<file path="config.mk">
export PLATFORM = ihp-sg13g2
export DESIGN_NAME = branch_predictor
export DESIGN_NICKNAME = d
export VERILOG_FILES = /design/src/rtl/bp_pkg.sv /design/src/rtl/bp_sat_counter.sv /design/src/rtl/branch_predictor.sv
export SDC_FILE = /design/constraint.sdc
export NUM_CORES = 2
export LEC_CHECK = 0
export BUFFER_PORTS_ARGS = -buffer_cell sg13g2_buf_2
export CAP_MARGIN = 20
export CORE_UTILIZATION = 54
export DETAILED_ROUTE_END_ITERATION = 7
export PLACE_DENSITY = 0.73
export REMOVE_ABC_BUFFERS = 1
export SYNTH_ARGS = -nofsm -noshare
export SYNTH_HDL_FRONTEND = slang
export SYNTH_SLANG_ARGS = --single-unit
export TNS_END_PERCENT = 5
</file>
<file path="constraint.sdc">
create_clock -name clk -period 11.24 [get_ports clk]
set_input_delay 2.81 -clock clk [delete_from_list [all_inputs] [get_ports clk]]
set_output_delay 2.81 -clock clk [all_outputs]
set_load 0.05 [all_outputs]
</file>
<file path="src/rtl/bp_pkg.sv">
// Shared definitions for the set-associative branch target buffer:
// direction-counter encodings and geometry helpers.
package bp_pkg;

  typedef enum logic [1:0] {
    STRONG_NT = 2'd0,
    WEAK_NT   = 2'd1,
    WEAK_T    = 2'd2,
    STRONG_T  = 2'd3
  } dir_ctr_e;

  // Freshly allocated entries start weakly taken.
  localparam dir_ctr_e ALLOC_CTR = WEAK_T;

  function automatic int idx_w(input int sets);
    return $clog2(sets);
  endfunction

  function automatic int tag_w(input int xlen, input int sets);
    return xlen - $clog2(sets) - 2;
  endfunction

  function automatic int way_w(input int ways);
    return (ways > 1) ? $clog2(ways) : 1;
  endfunction

endpackage

</file>
<file path="src/rtl/bp_sat_counter.sv">
// Next-value logic for a saturating up/down counter; the caller owns the register.
// UP_ONLY=1 ignores i_down, used for the performance counters.
module bp_sat_counter #(
  parameter int W       = 2,
  parameter bit UP_ONLY = 1'b0
) (
  input  logic [W-1:0] i_count,
  input  logic         i_up,
  input  logic         i_down,
  output logic [W-1:0] o_count
);

  localparam logic [W-1:0] MAX_VAL = '1;

  logic w_down;

  assign w_down = UP_ONLY ? 1'b0 : i_down;

  always_comb begin
    o_count = i_count;
    if (i_up && !w_down) begin
      if (i_count != MAX_VAL) o_count = i_count + W'(1);
    end else if (w_down && !i_up) begin
      if (i_count != '0) o_count = i_count - W'(1);
    end
  end

endmodule

</file>
<file path="src/rtl/branch_predictor.sv">
// Set-associative BTB with 2-bit direction counters, round-robin replacement,
// invalidate-all and saturating update/mispredict counters.
module branch_predictor
  import bp_pkg::*;
#(
  parameter int XLEN  = 32,
  parameter int SETS  = 16,
  parameter int WAYS  = 2,
  parameter int CNT_W = 32
) (
  input  logic             clk,
  input  logic             rst,
  input  logic             enable,
  input  logic [XLEN-1:0]  lookup_pc,
  output logic             predicted,
  output logic [XLEN-1:0]  predicted_address,
  output logic             lookup_hit,
  input  logic             upd_valid,
  input  logic [XLEN-1:0]  upd_pc,
  input  logic [XLEN-1:0]  upd_target,
  input  logic             upd_taken,
  input  logic             upd_is_jump,
  input  logic             upd_pred_taken,
  input  logic [XLEN-1:0]  upd_pred_target,
  input  logic             invalidate,
  output logic [CNT_W-1:0] update_count,
  output logic [CNT_W-1:0] mispredict_count
);

  localparam int IDX_W = idx_w(SETS);
  localparam int TAG_W = tag_w(XLEN, SETS);
  localparam int WAY_W = way_w(WAYS);

  typedef struct packed {
    logic             valid;
    logic [TAG_W-1:0] tag;
    logic [XLEN-1:0]  target;
    logic [1:0]       ctr;
    logic             is_jump;
  } entry_t;

  entry_t           r_mem [SETS][WAYS];
  logic [WAY_W-1:0] r_rr  [SETS];
  logic [CNT_W-1:0] r_update_count;
  logic [CNT_W-1:0] r_mispredict_count;

  logic [IDX_W-1:0] w_lk_idx;
  logic [TAG_W-1:0] w_lk_tag;
  logic             w_lk_hit;
  logic [WAY_W-1:0] w_lk_way;
  logic [XLEN-1:0]  w_lk_target;
  logic [1:0]       w_lk_ctr;
  logic             w_lk_jump;

  logic [IDX_W-1:0] w_up_idx;
  logic [TAG_W-1:0] w_up_tag;
  logic             w_up_hit;
  logic [WAY_W-1:0] w_up_way;
  logic [1:0]       w_up_ctr;
  logic [1:0]       w_ctr_next;
  logic             w_up_has_inv;
  logic [WAY_W-1:0] w_up_inv_way;
  logic [WAY_W-1:0] w_victim;
  logic [WAY_W-1:0] w_rr_next;
  entry_t           w_alloc_entry;

  logic             w_accept;
  logic             w_mispredict;
  logic [CNT_W-1:0] w_update_count_next;
  logic [CNT_W-1:0] w_mispredict_count_next;
  logic             w_unused_pc_bits;

  assign w_lk_idx = lookup_pc[IDX_W+1:2];
  assign w_lk_tag = lookup_pc[XLEN-1:IDX_W+2];
  assign w_up_idx = upd_pc[IDX_W+1:2];
  assign w_up_tag = upd_pc[XLEN-1:IDX_W+2];
  assign w_unused_pc_bits = ^{lookup_pc[1:0], upd_pc[1:0]};

  // Descending scan so the lowest matching way wins.
  always_comb begin
    w_lk_hit = 1'b0;
    w_lk_way = '0;
    for (int w = WAYS - 1; w >= 0; w--) begin
      if (r_mem[w_lk_idx][w].valid && (r_mem[w_lk_idx][w].tag == w_lk_tag)) begin
        w_lk_hit = 1'b1;
        w_lk_way = WAY_W'(w);
      end
    end
    w_lk_target = r_mem[w_lk_idx][w_lk_way].target;
    w_lk_ctr    = r_mem[w_lk_idx][w_lk_way].ctr;
    w_lk_jump   = r_mem[w_lk_idx][w_lk_way].is_jump;
  end

  assign lookup_hit        = w_lk_hit;
  assign predicted         = w_lk_hit && (w_lk_jump || w_lk_ctr[1]);
  assign predicted_address = w_lk_hit ? w_lk_target : '0;

  always_comb begin
    w_up_hit     = 1'b0;
    w_up_way     = '0;
    w_up_has_inv = 1'b0;
    w_up_inv_way = '0;
    for (int w = WAYS - 1; w >= 0; w--) begin
      if (r_mem[w_up_idx][w].valid && (r_mem[w_up_idx][w].tag == w_up_tag)) begin
        w_up_hit = 1'b1;
        w_up_way = WAY_W'(w);
      end
      if (!r_mem[w_up_idx][w].valid) begin
        w_up_has_inv = 1'b1;
        w_up_inv_way = WAY_W'(w);
      end
    end
    w_up_ctr = r_mem[w_up_idx][w_up_way].ctr;
  end

  // Round-robin pointer is consulted, and advanced, only when the set is full.
  assign w_victim  = w_up_has_inv ? w_up_inv_way : r_rr[w_up_idx];
  assign w_rr_next = (r_rr[w_up_idx] == WAY_W'(WAYS - 1)) ? '0 : r_rr[w_up_idx] + WAY_W'(1);

  always_comb begin
    w_alloc_entry         = '0;
    w_alloc_entry.valid   = 1'b1;
    w_alloc_entry.tag     = w_up_tag;
    w_alloc_entry.target  = upd_target;
    w_alloc_entry.ctr     = ALLOC_CTR;
    w_alloc_entry.is_jump = upd_is_jump;
  end

  bp_sat_counter #(.W(2), .UP_ONLY(1'b0)) u_dir_ctr (
    .i_count (w_up_ctr),
    .i_up    (upd_taken),
    .i_down  (!upd_taken),
    .o_count (w_ctr_next)
  );

  always_ff @(posedge clk) begin
    if (!rst) begin
      for (int s = 0; s < SETS; s++) begin
        r_rr[s] <= '0;
        for (int w = 0; w < WAYS; w++) r_mem[s][w] <= '0;
      end
    end else if (enable) begin
      if (invalidate) begin
        for (int s = 0; s < SETS; s++) begin
          for (int w = 0; w < WAYS; w++) r_mem[s][w].valid <= 1'b0;
        end
      end else if (upd_valid) begin
        if (w_up_hit) begin
          r_mem[w_up_idx][w_up_way].target  <= upd_target;
          r_mem[w_up_idx][w_up_way].is_jump <= upd_is_jump;
          r_mem[w_up_idx][w_up_way].ctr     <= w_ctr_next;
        end else if (upd_taken) begin
          r_mem[w_up_idx][w_victim] <= w_alloc_entry;
          if (!w_up_has_inv) r_rr[w_up_idx] <= w_rr_next;
        end
      end
    end
  end

  // An update dropped by invalidate or a frozen pipeline is neither counted nor scored.
  assign w_accept     = enable && upd_valid && !invalidate;
  assign w_mispredict = (upd_pred_taken != upd_taken) ||
                        (upd_pred_taken && upd_taken && (upd_pred_target != upd_target));

  bp_sat_counter #(.W(CNT_W), .UP_ONLY(1'b1)) u_update_cnt (
    .i_count (r_update_count),
    .i_up    (w_accept),
    .i_down  (1'b0),
    .o_count (w_update_count_next)
  );

  bp_sat_counter #(.W(CNT_W), .UP_ONLY(1'b1)) u_mispredict_cnt (
    .i_count (r_mispredict_count),
    .i_up    (w_accept && w_mispredict),
    .i_down  (1'b0),
    .o_count (w_mispredict_count_next)
  );

  always_ff @(posedge clk) begin
    if (!rst) begin
      r_update_count     <= '0;
      r_mispredict_count <= '0;
    end else begin
      r_update_count     <= w_update_count_next;
      r_mispredict_count <= w_mispredict_count_next;
    end
  end

  assign update_count     = r_update_count;
  assign mispredict_count = r_mispredict_count;

endmodule

</file>
==> results.yml <==
status:
  run_status: "finished with violations"
  violations: "fanout limit"
worst_setup_path:
  cp_max_fo: 8
  worstSetupStartpointType: "input port"
  r2r_cells: 14
  crit_type: "in -> out"
  arrival_ns: 6.96
  critical_path_required_ns: 8.43
  cp-end-kind: "primary output"
die:
  taps: 0
  core_area_um2: 391300
  num_rows: 165
  die_area_um2: 439600
  die_h_um: 663.0
  ios: 234
  start_util_pct: 54.43
  die_x_um: 663.0
grt:
  grt_pass1_wl_um: 703500
  antenna_found_initial: 3
  grt_overflow: 0
  grt_pass1_vias: 84740
  grt_start_max_net_pins: 17
  grtUsageTotal_pct: 13.76
timing:
  final.min_clock_period_ns: 9.774
  slew_viol_final: 0
  hold_viol_final: 0
  finClkSkew_ns: 0.02130
  tightest_slew_ns: 1.960
  finalSetupViolCount: 0
  drv_fanout: 1
  fin_crit_sh_pct: 86.96
  rsz0062_at_grt: "no"
  hold_slack_ns: 0.3054
  timing.setup.tns_ns: 0
  slew_headroom_pct: 21.82
  fmax_mhz: 102.3
place:
  portBuffers: 229
  place.gp.congestion: 0.5701
  dpl.hpwl_um: 370200
  place_area_um2: 224900
drt:
  route.metal4.wl_um: 27300
  wl_metal2_um: 247500
  routed_wl_um: 487400
  drc_errors: 0
  wl_per_cell_um: 37.94
  dr.pass1.iters: 5
  final_antenna_net_count: 0
  drtIter0Drc: 6022
  vias: 84040
  wl_metal3_um: 211400
  avgViaCountPerCell: 6.541
min_path:
  hold_path.class: "reg -> reg"
  hold_depth: 2
power:
  p_leak_nw: 10910
  powerDensity_nw_per_um2: 73.69
  vdd_drop_max_mv: 3.652
flow_run:
  max_cap_violations: 0
clocking:
  cts_buffers: 340
  holdBufCountCts: 0
  clk_path_buf_depth: 4
  clk_latency_ns: 0.47
  h-tree-depth: 6
  clock-sinks: 2064
  postCtsSetupRepairBufs: 0
  cts_tree: "done"
  cts-root-buf: "buf_16"
  clk_pin_slew_ns: 0.02
  postCtsResizedCells: 0
logic_synthesis:
  yosysWarnings: 1
  synth_top_area_share_pct: 47.48
  yosysTopAreaCell: "dfrbpq_1"
  synth_cells: 10000
  ys_types: 38
  syn_area_per_cell_um2: 21.29
  syn_area_um2: 213000
  synth.area.top_cells: "dfrbpq_1, mux4_1, mux2_1"
  ys_ff_latch: 2064
  seq_area_frac_synth_pct: 47.48
final_layout:
  num-fill-cells: 18600
  area_delta_synth_final_pct: 13.09
  multiInputGateArea_um2: 96400
  drive_above_1_share_pct: 4.935
  regArea_um2: 101100
  final_net_count: 12970
  fin_area_um2: 240800
## critical path, cell delays in order
cell	delay, ns
buf_2	0.26
buf_1	0.34
buf_1	0.31
buf_1	0.40
buf_1	0.42
mux4_1	0.33
mux4_1	0.22
xor2_1	0.11
nor4_1	0.16
nand4_1	0.27
buf_1	0.32
buf_1	0.32
o21ai_1	0.39
buf_2	0.25
## Yosys cell counts
| cell | n |
|---|---|
| buf_16 | 81 |
| mux4_1 | 811 |
| dfrbpq_1 | 2064 |
| tiehi | 1 |
| nor4_1 | 62 |
| buf_1 | 668 |
| inv_2 | 1 |
| and4_1 | 11 |
| o21ai_1 | 715 |
| a21oi_2 | 11 |
| nor4_2 | 1 |
| nand2b_1 | 45 |
| and2_1 | 1328 |
| xor2_1 | 83 |
| a21o_1 | 56 |
| and3_1 | 6 |
| nand3b_1 | 3 |
| nor3_1 | 55 |
| or2_1 | 9 |
| nor2_1 | 183 |
| nand2b_2 | 1 |
| xnor2_1 | 103 |
| nand4_1 | 53 |
| nand3_1 | 57 |
| inv_1 | 36 |
| buf_2 | 184 |
| or3_1 | 4 |
| a221oi_1 | 10 |
| nand2_2 | 2 |
| nor2_2 | 11 |
| or4_1 | 5 |
| a21oi_1 | 95 |
| buf_4 | 122 |
| nor2b_1 | 69 |
| nand2_1 | 1427 |
| a22oi_1 | 43 |
| buf_8 | 139 |
| mux2_1 | 1448 |
## power by group
part / switching [W] / total [W] / internal, W
sequential: 0.00000369 / 0.00997 / 0.00996
combinational: 0.000476 / 0.000880 / 0.000402
clock: 0.00236 / 0.00690 / 0.00453
total: 0.00284 / 0.0177 / 0.0149
## cells in the final DEF, fill, tap and decap left out, types with 256 or more instances in the layout
cell      Yosys  routed
and2_1     1328    1328
buf_1       668    1367
buf_16       81     350
buf_2       184     256
dfrbpq_1   2064    2064
mux2_1     1448    1448
mux4_1      811     811
nand2_1    1427    1427
o21ai_1     715     715
tiehi         1    2064
## state kept, by name (all words and copies together) (netlist names)
signal            flops
r_mem              1984
mispredict_count     32
update_count         32
r_rr                 16
## metrics by stage
stage	power (W)	std cells	utilization, %	setup WS (ns)
5_1_grt	0.01804	12850	61.55	1.209
3_3_place_gp	0.01089	12500	57.49	1.472
3_5_place_dp	0.01090	12500	57.49	1.447
6_report	0.01775	12850	61.55	1.466
2_1_floorplan	0.01045	10870	-	2.526
4_1_cts	0.01770	12850	61.55	1.457
## final cells by class
cell class / count / area share, %
tie cells: 2064 / 6.220
clock inverters: 1 / 0.003014
clock buffers: 350 / 6.592
flip-flops and latches: 2064 / 41.99
repair buffers: 1623 / 5.084
multi-input cells: 6707 / 40.03
inverters: 37 / 0.08438
diodes: 2 / 0.004520
## metal layers
| layer | global-route usage (%) | share of wire, % | vias to the layer above |
|---|---|---|---|
| Metal1 | - | - | 40930 |
| Metal2 | 33.42 | 51 | 40080 |
| Metal3 | 21.57 | 43 | 2923 |
| Metal4 | 1.094 | 5.6 | 113 |
| Metal5 | 0.06021 | 0.24 | - |
## cell families after synthesis
group	Yosys count	synth area share, %
multiplexers	2259	26.85
AO/OA/AOI/OAI	930	4.147
XOR/XNOR	186	1.268
AND/OR/NAND/NOR	3332	13.00
buffers and inverters	1231	7.252
flip-flops	2064	47.48
other	1	0.003408
## worst paths after layout
path	start	to	slack (ns)
min	mispredict_count[11]	mispredict_count[11]	0.31
max reg2reg	r_mem[15][118]	r_mem[14][70]	6.59
max	lookup_pc[4]	predicted	1.47
min reg2reg	mispredict_count[11]	mispredict_count[11]	0.31
Note: power is estimated with default switching activity, not from simulation.
